**config.mk**
```make
export PLATFORM = asap7
export DESIGN_NAME = dir_access_ctrl
export DESIGN_NICKNAME = d
export VERILOG_FILES = /design/src/rtl/dir_access_ctrl.sv
export SDC_FILE = /design/constraint.sdc
export NUM_CORES = 1
export LEC_CHECK = 0
export ABC_AREA = 1
export BUFFER_PORTS_ARGS = -buffer_cell BUFx2_ASAP7_75t_R
export CAP_MARGIN = 20
export CORE_ASPECT_RATIO = 0.75
export CORE_MARGIN = 1
export CORE_UTILIZATION = 48
export CORNER = TC
export CTS_BUF_LIST = BUFx8_ASAP7_75t_R
export DETAILED_ROUTE_END_ITERATION = 10
export PLACE_DENSITY = 0.85
export SYNTH_ARGS = -nofsm -noshare
export SYNTH_HDL_FRONTEND = slang
export SYNTH_SLANG_ARGS = --single-unit
```
**constraint.sdc**
```tcl
# times in ps, capacitances in fF
create_clock -name clk -period 260 [get_ports clk]
set_clock_uncertainty 5 [all_clocks]
set_input_delay 26 -clock clk [delete_from_list [all_inputs] [get_ports clk]]
set_output_delay 26 -clock clk [all_outputs]
set_load 0.5 [all_outputs]
```
**src/rtl/dir_access_ctrl.sv**
```systemverilog
// Purpose : coherence sequencer in front of the directory: lookup, optional probe, directory write, grant.
// Latency : accept at T -> LOOKUP T+1, UPDATE T+2, grant_valid T+3 (no probe); with a probe, PROBE begins at T+2.
// Backpr. : req_ready only in IDLE; probe and grant outputs held stable until their ready; one transaction in flight.
// Ports   : req_* (request in), lookup_* (combinational directory read), update_* (directory write strobe),
//           probe_* / probe_ack_* (probe out, ack in), grant_* (grant out), busy, timeout_err.
// Build   : define DAC_TIMEOUT_EN to enable the probe-ack watchdog (ACK_TIMEOUT cycles, sticky timeout_err).
module dir_access_ctrl #(
  parameter int ADDR_W      = 64,
  parameter int ACK_TIMEOUT = 255
) (
  input  logic              clk,
  input  logic              rst,
  input  logic              req_valid,
  output logic              req_ready,
  input  logic              req_src,
  input  logic [ADDR_W-1:0] req_addr,
  input  logic              req_perm,
  output logic              lookup_req,
  output logic [ADDR_W-1:0] lookup_addr,
  input  logic [2:0]        lookup_state,
  input  logic [1:0]        lookup_presence,
  input  logic [1:0]        lookup_tip_state,
  output logic              update_req,
  output logic [ADDR_W-1:0] update_addr,
  output logic [2:0]        update_state,
  output logic [1:0]        update_presence,
  output logic [1:0]        update_tip_state,
  output logic              probe_valid,
  input  logic              probe_ready,
  output logic              probe_dst,
  output logic [ADDR_W-1:0] probe_addr,
  output logic              probe_cap,
  input  logic              probe_ack_valid,
  input  logic              probe_ack_src,
  output logic              grant_valid,
  input  logic              grant_ready,
  output logic              grant_dst,
  output logic              grant_perm,
  output logic              busy,
  output logic              timeout_err
);

  // Directory state encodings shared with the directory (tidc_params.v).
  localparam logic [2:0] DIR_STATE_SHARED    = 3'd1;
  localparam logic [2:0] DIR_STATE_EXCLUSIVE = 3'd2;

  localparam logic [2:0] S_IDLE     = 3'd0;
  localparam logic [2:0] S_LOOKUP   = 3'd1;
  localparam logic [2:0] S_PROBE    = 3'd2;
  localparam logic [2:0] S_WAIT_ACK = 3'd3;
  localparam logic [2:0] S_UPDATE   = 3'd4;
  localparam logic [2:0] S_GRANT    = 3'd5;

  logic [2:0]        state_q, state_d;
  logic              src_q, src_d;
  logic [ADDR_W-1:0] addr_q, addr_d;
  logic              perm_q, perm_d;
  logic [1:0]        pres_q, pres_d;
  logic              cap_q, cap_d;
  logic              other;
  logic              ack_hit;
  logic              to_hit;
  logic              upd_excl;
  logic [1:0]        src_onehot;

  assign other      = ~src_q;
  assign ack_hit    = probe_ack_valid && (probe_ack_src == other);
  assign src_onehot = src_q ? 2'b10 : 2'b01;
  // A read only ends up SHARED when the other agent keeps a copy (downgraded or already Branch).
  assign upd_excl   = perm_q || !pres_q[other];

  always_comb begin
    state_d = state_q;
    src_d   = src_q;
    addr_d  = addr_q;
    perm_d  = perm_q;
    pres_d  = pres_q;
    cap_d   = cap_q;
    case (state_q)
      S_IDLE: begin
        if (req_valid) begin
          src_d   = req_src;
          addr_d  = req_addr;
          perm_d  = req_perm;
          state_d = S_LOOKUP;
        end
      end
      S_LOOKUP: begin
        pres_d  = lookup_presence;
        state_d = S_UPDATE;
        // Only the other agent is ever probed; the requester's own copy never needs one.
        if (perm_q && lookup_presence[other]) begin
          cap_d   = 1'b0;
          state_d = S_PROBE;
        end else if (!perm_q && lookup_tip_state[other]) begin
          cap_d   = 1'b1;
          state_d = S_PROBE;
        end
      end
      S_PROBE:    if (probe_ready) state_d = S_WAIT_ACK;
      S_WAIT_ACK: if (ack_hit || to_hit) state_d = S_UPDATE;
      S_UPDATE:   state_d = S_GRANT;
      S_GRANT:    if (grant_ready) state_d = S_IDLE;
      default:    state_d = S_IDLE;
    endcase
  end

  always_ff @(posedge clk or posedge rst) begin
    if (rst) begin
      state_q <= S_IDLE;
      src_q   <= 1'b0;
      addr_q  <= '0;
      perm_q  <= 1'b0;
      pres_q  <= 2'b00;
      cap_q   <= 1'b0;
    end else begin
      state_q <= state_d;
      src_q   <= src_d;
      addr_q  <= addr_d;
      perm_q  <= perm_d;
      pres_q  <= pres_d;
      cap_q   <= cap_d;
    end
  end

`ifdef DAC_TIMEOUT_EN
  localparam logic [7:0] TO_LAST = 8'(ACK_TIMEOUT - 1);
  logic [7:0] cnt_q;
  logic       terr_q;

  // Counter reads 0 in the first WAIT_ACK cycle, so the limit hits in cycle ACK_TIMEOUT.
  assign to_hit = (state_q == S_WAIT_ACK) && (cnt_q == TO_LAST);

  always_ff @(posedge clk or posedge rst) begin
    if (rst) begin
      cnt_q  <= 8'd0;
      terr_q <= 1'b0;
    end else begin
      if (state_q == S_PROBE)         cnt_q <= 8'd0;
      else if (state_q == S_WAIT_ACK) cnt_q <= cnt_q + 8'd1;
      if (to_hit) terr_q <= 1'b1;
    end
  end

  assign timeout_err = terr_q;
`else
  logic unused_ack_timeout;
  assign unused_ack_timeout = ^ACK_TIMEOUT;
  assign to_hit      = 1'b0;
  assign timeout_err = 1'b0;
`endif

  // The old directory state is implied by the presence/Tip vectors.
  logic unused_lookup_state;
  assign unused_lookup_state = ^lookup_state;

  assign req_ready   = (state_q == S_IDLE);
  assign busy        = (state_q != S_IDLE);

  assign lookup_req  = (state_q == S_LOOKUP);
  assign lookup_addr = lookup_req ? addr_q : '0;

  assign probe_valid = (state_q == S_PROBE);
  assign probe_dst   = probe_valid & other;
  assign probe_cap   = probe_valid & cap_q;
  assign probe_addr  = probe_valid ? addr_q : '0;

  assign update_req       = (state_q == S_UPDATE);
  assign update_addr      = update_req ? addr_q : '0;
  assign update_state     = !update_req ? 3'd0 : (upd_excl ? DIR_STATE_EXCLUSIVE : DIR_STATE_SHARED);
  assign update_presence  = !update_req ? 2'b00 : (upd_excl ? src_onehot : (pres_q | src_onehot));
  assign update_tip_state = (update_req && upd_excl) ? src_onehot : 2'b00;

  assign grant_valid = (state_q == S_GRANT);
  assign grant_dst   = grant_valid & src_q;
  assign grant_perm  = grant_valid & upd_excl;

endmodule

```
==> flow_summary.ini, run 1 <==
[status]
status = complete, but fails checks
violations = negative setup slack

[layout]
nNetsFinal = 1055
antenna_cells = 0
utilization_pct = 73.1
final_cells = 1054
syn_to_final_growth_pct = 48.5
multi_input_area_um2 = 34.8
final_layout_size_suffix_gt1_share_pct = 57.4
fill_cells = 768
final-seq-area_um2 = 27.3

[routing]
drt_pass1_iterations = 4
routed.top_layer = M5
vias_per_cell = 6.52
vias = 6874
totalWireLength_mm = 2.17
drt_iter0_drc = 127
wire_per_inst_um = 2.05
ant_nets = 0
m4_length_um = 410
wl_m2_um = 690
drc = 0
routed-wl-m3_um = 917

[pwr]
power.internal_uw = 1450
powerDensity_nw_per_um2 = 22400
clockPowerShare_pct = 11.4
p_sw_share_pct = 37.9
leakage_uw = 0.104
p_seq_share_pct = 25.4
power_uw = 2330
power.switching_uw = 885
peakVddDrop_mv = 7.80
pwr-share-comb_pct = 63.3

[floorplanning]
coreArea_um2 = 142
placementRows = 38
start_util_pct = 49.2
die_y_um = 12.5
fp.dieArea_um2 = 199
fp.dieW_um = 16.0
ioPinCount = 290

[critical_path]
worstPathArrival_ps = 264
worstReg2RegStart = state_q[2]$_DFFE_PP0P_
cp-startpoint = state_q[1]$_DFFE_PP0P_
crit_fanout = 16
crit_required_ps = 229
reg2reg_slack_ps = -6
worstSetupStartpointType = flop
reg2regPathDepth = 5
end_kind = output pin
r2r-end = addr_q[31]$_DFFE_PP0P_
crit_type = reg2out

[logic_synthesis]
ys_ff_latch = 72
ys_warn_count = 1
yosysTopAreaCell = DFFASRHQNx1
syn_area_um2 = 70.1
synth_area_leaders = DFFASRHQNx1 39%, AND3x1 17%, AND2x2 17%
ys_seq_area_share_pct = 38.9
ys_types = 21
avgSynthCellArea_um2 = 0.119
syn_inst = 587
yosys.area.top_type_share_pct = 38.9

[hold_path]
whs_endpoint = addr_q[47]$_DFFE_PP0P_
hp-start = req_addr[47]
whs_path_depth = 3
hold_class = in2reg

[place]
hpwl_mm = 1.51
pre_cts_slack_ps = 3.35
io_buffers = 284
dpl.cell_count = 988
gp_congestion = 0.568

[sta]
timing.final.crit_share_pct = 114
rsz0062_at_grt = yes
hold_violations = 0
setup_viol = 236
worstMarginPinSlew_ps = 115
slew_headroom_pct = 64.2
clock.fmax_mhz = 3390
setup_slack_ps = -35.4
drv_slew = 0
fin_crit_ps = 295

[global_routing]
grt_pass1_wl_mm = 3.22
grt_max_degree = 67
grt_overflow = 0
grt_pass1_vias = 6140
grt_usage_pct = 12.8

[cts]
cts_buffers = 9
htree_levels = 3
clockRootBuffer = BUFx8
clkSlewWorstSetupHoldPaths_ps = 15
cts_tree = built
cts_buffer_depth = 2
clk_latency_ps = 53
cts_sinks = 72

[job]
maxCapViolCount = 0
[logic make-up after synthesis]
family                 share of synthesized area [%]
and+or+nand+nor                                 36.7
buffers and inverters                           12.3
AOI/OAI and AO/OA                               12.0
DFF                                             38.9
other                                          0.125
[metrics by stage]
stage	TNS (ps)	hold WS, ps	area (um2)
after CTS	-4987	0.0226	102
after detailed placement	0	39.0	93.8
final	-5716	2.57	104
after global placement	0	37.6	93.8
after floorplan	0	28.9	73.2
after global routing	-7136	0.0727	104
[registers in the layout, indices dropped and copies added (netlist names)]
signal	cells
state_q	3
src_q	1
cap_q	1
addr_q	64
pres_q	2
perm_q	1
[layout by cell type, fill, tap and decap left out, types with 2 or more instances in the layout]
master,n
AND3x1,133
DFFASRHQNx1,72
AND4x1,2
BUFx8,12
AND3x4,3
NOR2x1,10
BUFx2,264
BUFx6f,10
NAND2x2,2
AO21x1,34
INVx2,6
AND2x2,134
NAND2x1,5
BUFx3,71
BUFx10,2
AO21x2,37
INVx1,74
BUFx12f,13
NOR2x2,4
AOI21x1,6
TIEHIx1,72
OAI21x1,6
TIELOx1,2
[worst max-delay path by stage]
| stage | endpoint | cells past startpoint |
|---|---|---|
| after global placement | update_tip_state[0] | 5 |
| after global routing | busy | 5 |
| after CTS | update_addr[5] | 5 |
| final | probe_addr[59] | 5 |
| after detailed placement | update_tip_state[0] | 5 |
| after floorplan | probe_addr[34] | 5 |
[power by group through the flow]
stage / Combinational, uW / Sequential, uW / Clock, uW
after floorplan: 968 / 594 / 0
after global placement: 1240 / 596 / 0
after detailed placement: 1250 / 600 / 0
after CTS: 1400 / 592 / 268
after global routing: 1540 / 599 / 281
final: 1480 / 592 / 266
[critical path, stage by stage, from the launching register on]
cell         delay (ps)
DFFASRHQNx1          79
INVx2                18
AND3x4               40
BUFx12f              24
AND2x2               24
BUFx2                19
[cell usage after synthesis, drive strengths merged]
library cell  instances
AND2                134
AND3                136
AND4                  2
AO21                 71
AOI21                 6
BUF                  56
DFFASRHQN            72
INV                  79
NAND2                 7
NOR2                 14
OA21                  1
OAI21                 6
OAI22                 1
TIEHI                 1
TIELO                 1
[final cells by class]
cell class | count | share of cell area [%]
inverters | 79 | 3.44
multi-input cells | 378 | 33.4
well taps | 76 | 2.13
flip-flops and latches | 72 | 26.2
clock inverters | 2 | 0.0840
clock buffers | 12 | 2.02
repair buffers | 361 | 29.6
tie cells | 74 | 3.11
[routing by layer]
metal	global-route usage (%)	vias up
M1	-	2553
M2	28.8	3496
M3	23.0	679
M4	6.69	146
M5	5.15	0
M6	0	0
M7	0	-
[repair_timing]
| item | CTS | global route |
|---|---|---|
| cloned | 7 | 2 |
| hold buffers | 27 | 7 |
| endpoints found under the hold margin | 38 | 7 |
| endpoints found under the setup margin | 207 | 236 |
| setup buffers | 6 | 4 |
| gates resized for setup | 86 | 39 |
| pin swaps | 12 | 17 |
Power figures use the tool's default switching activity.
==> run 2: changes to the inputs <==
==> constraint.sdc (replaced) <==
# times in ps, capacitances in fF
create_clock -name clk -period 260 [get_ports clk]
set_clock_uncertainty 5 [all_clocks]
set_input_delay 78 -clock clk [delete_from_list [all_inputs] [get_ports clk]]
set_output_delay 78 -clock clk [all_outputs]
set_load 0.5 [all_outputs]
==> run 2 against run 1 <==
  * The flow still finishes with violations (negative setup slack)
  * Sequential share of layout area is 0.36 points lower
  * Count of clock-buffer cells in the layout is 2 lower
  * Routed wire length is 4.7% lower
  * Clock power is 4% lower
  * Register-to-register slack worse by 18 ps
  * Hold slack better by 39 ps
  * Global-route usage is 0.49 points lower
  * Core utilization is 1.0 points higher
  * Total power is 3.6% higher
  * Largest cell class unchanged
  * Highest routed layer unchanged
==> flow_summary.ini, run 2 (synthesis results as in run 1) <==
[sta]
finalSetupTns_ps = -17559
timing.final.crit_share_pct = 134
clock.fmax_mhz = 2870
rsz0062_at_grt = yes
hold_violations = 0
worstMarginPinSlew_ps = 97.9
slew_headroom_pct = 69.4
setup_viol = 277
setup_slack_ps = -88.9
drv_slew = 0
fin_crit_ps = 349

[routing]
drt_pass1_iterations = 4
wire_per_inst_um = 1.96
totalWireLength_mm = 2.06
routed-wl-m3_um = 875
vias = 6625
drt_iter0_drc = 148
m4_length_um = 388
ant_nets = 0
vias_per_cell = 6.31
drc = 0
wl_m2_um = 675

[place]
dpl.cell_count = 1008
dpl_cell_area_um2 = 97.4
gp_congestion = 0.587
hpwl_mm = 1.56
io_buffers = 284

[critical_path]
worstPathArrival_ps = 266
reg2reg_slack_ps = -24
end_kind = output pin
worstSetupStartpointType = flop
crit_type = reg2out
worstReg2RegStart = state_q[2]$_DFFE_PP0P_
reg2regPathDepth = 12
crit_fanout = 31
crit_required_ps = 177
r2r-end = state_q[0]$_DFFE_PP0P_

[pwr]
peakVddDrop_mv = 7.50
pwr-share-comb_pct = 65.0
clockPowerShare_pct = 10.6
power.switching_uw = 914
power.internal_uw = 1500
power_uw = 2420
p_sw_share_pct = 37.8
leakage_uw = 0.108
powerDensity_nw_per_um2 = 22900
p_seq_share_pct = 24.4

[floorplanning]
fp.dieW_um = 16.0
coreArea_um2 = 142
die_y_um = 12.5
placementRows = 38
ioPinCount = 290
fp.dieArea_um2 = 199
start_util_pct = 49.2

[layout]
nNetsFinal = 1049
fill_cells = 797
syn_to_final_growth_pct = 50.6
largest_register_ffs = 64
final_common_cell = BUFx2
regMostFlops = addr_q
final_cell_mix = 228 x BUFx2, 133 x AND3x1, 108 x AND2x2, 81 x BUFx3, 73 x INVx1
final_layout_size_suffix_gt1_share_pct = 57.0
antenna_cells = 0
top_regs = addr_q x64, state_q x3, pres_q x2
final_cells = 1050
design_area_um2 = 106
utilization_pct = 74.1

[global_routing]
grt_pass1_wl_mm = 3.09
grt_usage_pct = 12.3
grt_max_degree = 35
grt_pass1_vias = 6115
grt_overflow = 0

[job]
maxCapViolCount = 0

[cts]
clockRootBuffer = BUFx8
htree_levels = 3
cts_buffer_depth = 2
clk_latency_ps = 53
cts_sinks = 72
cts_tree = built
cts_buffers = 9
cts_hold_buf = 0
clkSlewWorstSetupHoldPaths_ps = 15

[status]
violations = negative setup slack
status = complete, but fails checks

[hold_path]
hold_class = in2async
run 2: changes by cell type in the layout (fill, tap and decap cells not counted), sizes merged:
cell  change
AND3      +1
BUF       -9
INV       +4
run 2: metal layers:
metal / vias up / global-route usage (%) / part of all wire [%]
M1: 2545 / - / -
M2: 3362 / 27.9 / 33
M3: 571 / 22.2 / 42
M4: 147 / 7.06 / 19
M5: 0 / 4.09 / 6.0
M6: 0 / 0 / 0
M7: - / 0 / 0
run 2: area by class of cell:
type | instances | area (um2) | share of cell area (%)
tie | 74 | 3.24 | 3.07
timing repair buffer | 354 | 30.9 | 29.3
multi-input combinational | 379 | 36.2 | 34.3
inverter | 79 | 3.54 | 3.36
clock inverter | 6 | 0.408 | 0.387
clock buffer | 10 | 1.75 | 1.66
sequential | 72 | 27.3 | 25.9
tap | 76 | 2.22 | 2.10
run 2: critical path: stages (launching register included):
cell	delay, ps
DFFASRHQNx1	63
BUFx3	24
AND3x2	41
BUFx12f	27
AND2x2	28
BUFx2	18
run 2: worst max path at each step:
stage                                      start                   to  slack [ps]  depth (start not counted)
final                     state_q[0]$_DFFE_PP0P_       update_addr[8]         -89                          5
after global routing      state_q[1]$_DFFE_PP0P_       probe_addr[54]         -95                          5
after CTS                 state_q[1]$_DFFE_PP0P_       probe_addr[32]         -84                          6
after detailed placement  state_q[1]$_DFFE_PP0P_  update_tip_state[1]         -29                          4
after global placement    state_q[0]$_DFFE_PP0P_      lookup_addr[45]         -28                          5
after floorplan           state_q[2]$_DFFE_PP0P_  update_tip_state[0]         -16                          5
run 2: what timing repair did:
action / in CTS / in global routing
pin swaps: 0 / 6
resized for setup: 63 / 51
cloned: 6 / 1
setup endpoints to repair: 274 / 277
setup buffers: 12 / 7
run 2: power by group through the flow:
stage	registers (uW)	clock network (uW)	logic, uW
CTS	591	259	1480
global placement	595	0	1340
detailed placement	598	0	1350
finish	591	256	1570
global route	598	269	1650
floorplan	595	0	1020
run 2: metrics by stage:
step                      setup WS (ps)  hold WS, ps
after floorplan                   -16.3         51.0
after global placement            -28.2         53.5
after detailed placement          -28.5         56.1
after CTS                         -84.1         39.5
after global routing              -95.0         40.7
final                             -88.9         41.1
==> run 3: changes to the inputs <==
--- a/config.mk
+++ b/config.mk
@@ -8,7 +8,6 @@
 export ABC_AREA = 1
 export BUFFER_PORTS_ARGS = -buffer_cell BUFx2_ASAP7_75t_R
 export CAP_MARGIN = 20
-export CORE_ASPECT_RATIO = 0.75
 export CORE_MARGIN = 1
 export CORE_UTILIZATION = 48
 export CORNER = TC
==> run 3 against run 2 <==
  * The run still ends with negative setup slack unresolved
  * Die area down 0.26%
  * Maximum frequency down 1.4%
  * Cell count about the same
  * Core utilization is 2.2 points higher
  * Hold slack better by 3.5 ps
  * Critical path depth stayed put
  * Flip-flop and latch count unchanged
  * Sequential power is essentially flat
  * Global-route usage rose by 0.15 points
  * Setup slack got worse by 5.1 ps
  * Total power up 2.0%
==> flow_summary.ini, run 3 (synthesis results as in run 1) <==
[cts]
clkSlewWorstSetupHoldPaths_ps = 15
cts_hold_buf = 0
clockRootBuffer = BUFx8
cts_buffer_depth = 2
cts_sinks = 72
cts_buffers = 9
htree_levels = 3
clk_latency_ps = 52
cts_tree = built

[sta]
setup_viol = 275
hold_violations = 0
setup_slack_ps = -94.0
drv_slew = 0
slew_headroom_pct = 62.2
clock.fmax_mhz = 2820
rsz0062_at_grt = yes
fin_crit_ps = 354
timing.final.crit_share_pct = 136
worstMarginPinSlew_ps = 121

[floorplanning]
die_y_um = 14.1
fp.dieArea_um2 = 198
start_util_pct = 49.0
ioPinCount = 290
placementRows = 44
coreArea_um2 = 143
fp.dieW_um = 14.1

[routing]
vias_per_cell = 6.52
drt_iter0_drc = 165
wl_m2_um = 700
ant_nets = 0
routed-wl-m3_um = 974
wire_per_inst_um = 2.05
vias = 6849
m4_length_um = 360
drc = 0
totalWireLength_mm = 2.16
drt_pass1_iterations = 4

[global_routing]
grt_pass1_vias = 6273
grt_overflow = 0
grt_pass1_wl_mm = 3.16
grt_usage_pct = 12.5
grt_max_degree = 73

[layout]
fill_cells = 730
antenna_cells = 0
utilization_pct = 76.4
nNetsFinal = 1039
regMostFlops = addr_q
final_layout_size_suffix_gt1_share_pct = 56.8
largest_register_ffs = 64
final_common_cell = BUFx2
final_cell_mix = 218 x BUFx2, 133 x AND3x1, 86 x AND2x2
syn_to_final_growth_pct = 55.8
final_cells = 1051
top_regs = addr_q x64, state_q x3, pres_q x2

[job]
maxCapViolCount = 0

[hold_path]
hold_class = in2reg
hp-start = lookup_presence[0]

[place]
dpl.cell_count = 1017
gp_congestion = 0.589
io_buffers = 284
hpwl_mm = 1.50

[status]
violations = negative setup slack
status = complete, but fails checks

[critical_path]
crit_end = update_addr[9]
worstSetupStartpointType = flop
cp_num_buf_inv = 3
crit_required_ps = 177
cp.depth = 5
slowest_delay_ps = 65
reg2regPathDepth = 8
reg2reg_slack_ps = -55
crit_chain = BUFx3 > AND3x4 > BUFx16f > AND2x4 > BUFx6f
cp-startpoint = state_q[0]$_DFFE_PP0P_
crit_fanout = 27
cp_slowest_cell = DFFASRHQNx1
r2r-end = addr_q[3]$_DFFE_PP0P_
end_kind = output pin
worstReg2RegStart = state_q[1]$_DFFE_PP0P_
crit_type = reg2out
worstPathArrival_ps = 271
cp_top_family = buffers and inverters

[pwr]
peakVddDrop_mv = 7.56
leakage_uw = 0.119
powerDensity_nw_per_um2 = 22600
run 3: what timing repair did:
item,4_1_cts,5_1_grt
setup buffers,10,1
resized for setup,65,117
endpoints found under the setup margin,274,278
cloned,6,2
endpoints found under the hold margin,0,0
pin swaps,4,10
run 3: area by class of cell:
class                      instances  area (um2)  share of cell area [%]
clock buffer                      12        2.10                    1.92
tie                               74        3.24                    2.96
clock inverter                     3       0.190                   0.174
sequential                        72        27.3                    25.0
tap                               88        2.57                    2.35
multi-input combinational        379        37.7                    34.5
timing repair buffer             344        32.6                    29.8
inverter                          79        3.59                    3.28
run 3: worst min-delay path by stage:
| stage | end | cells past startpoint |
|---|---|---|
| after floorplan | cap_q$_DFFE_PP0P_ | 1 |
| after global placement | cap_q$_DFFE_PP0P_ | 1 |
| after detailed placement | cap_q$_DFFE_PP0P_ | 1 |
| after CTS | pres_q[0]$_DFFE_PP0P_ | 2 |
| after global routing | pres_q[0]$_DFFE_PP0P_ | 2 |
| final | pres_q[0]$_DFFE_PP0P_ | 2 |
run 3: per-layer routing:
layer | part of all wire [%] | up-vias | track usage, %
M2 | 32 | 3500 | 27.1
M5 | 5.7 | 2 | 4.65
M6 | 0 | 0 | 0
M4 | 17 | 147 | 6.13
M7 | 0 | - | 0
M1 | - | 2524 | -
M3 | 45 | 676 | 23.6
run 3: per-stage QoR:
step	setup TNS, ps	hold WS, ps	instance area, um2	worst slack [ps]	total power [uW]
after floorplan	-2165	51.0	75.6	-16.3	1620
after global placement	-3952	52.7	97.5	-22.8	1920
final	-18708	44.6	109	-94.0	2470
after CTS	-17842	43.8	104	-79.9	2330
after detailed placement	-4341	52.9	97.5	-24.3	1940
after global routing	-20689	42.3	109	-98.1	2550
run 3: where the power goes:
| group | internal [uW] | leakage [uW] | total [uW] | switching (uW) |
|---|---|---|---|---|
| logic | 833 | 0.104 | 1600 | 768 |
| registers | 538 | 0.0121 | 591 | 52.4 |
| clock network | 159 | 0.00304 | 276 | 116 |
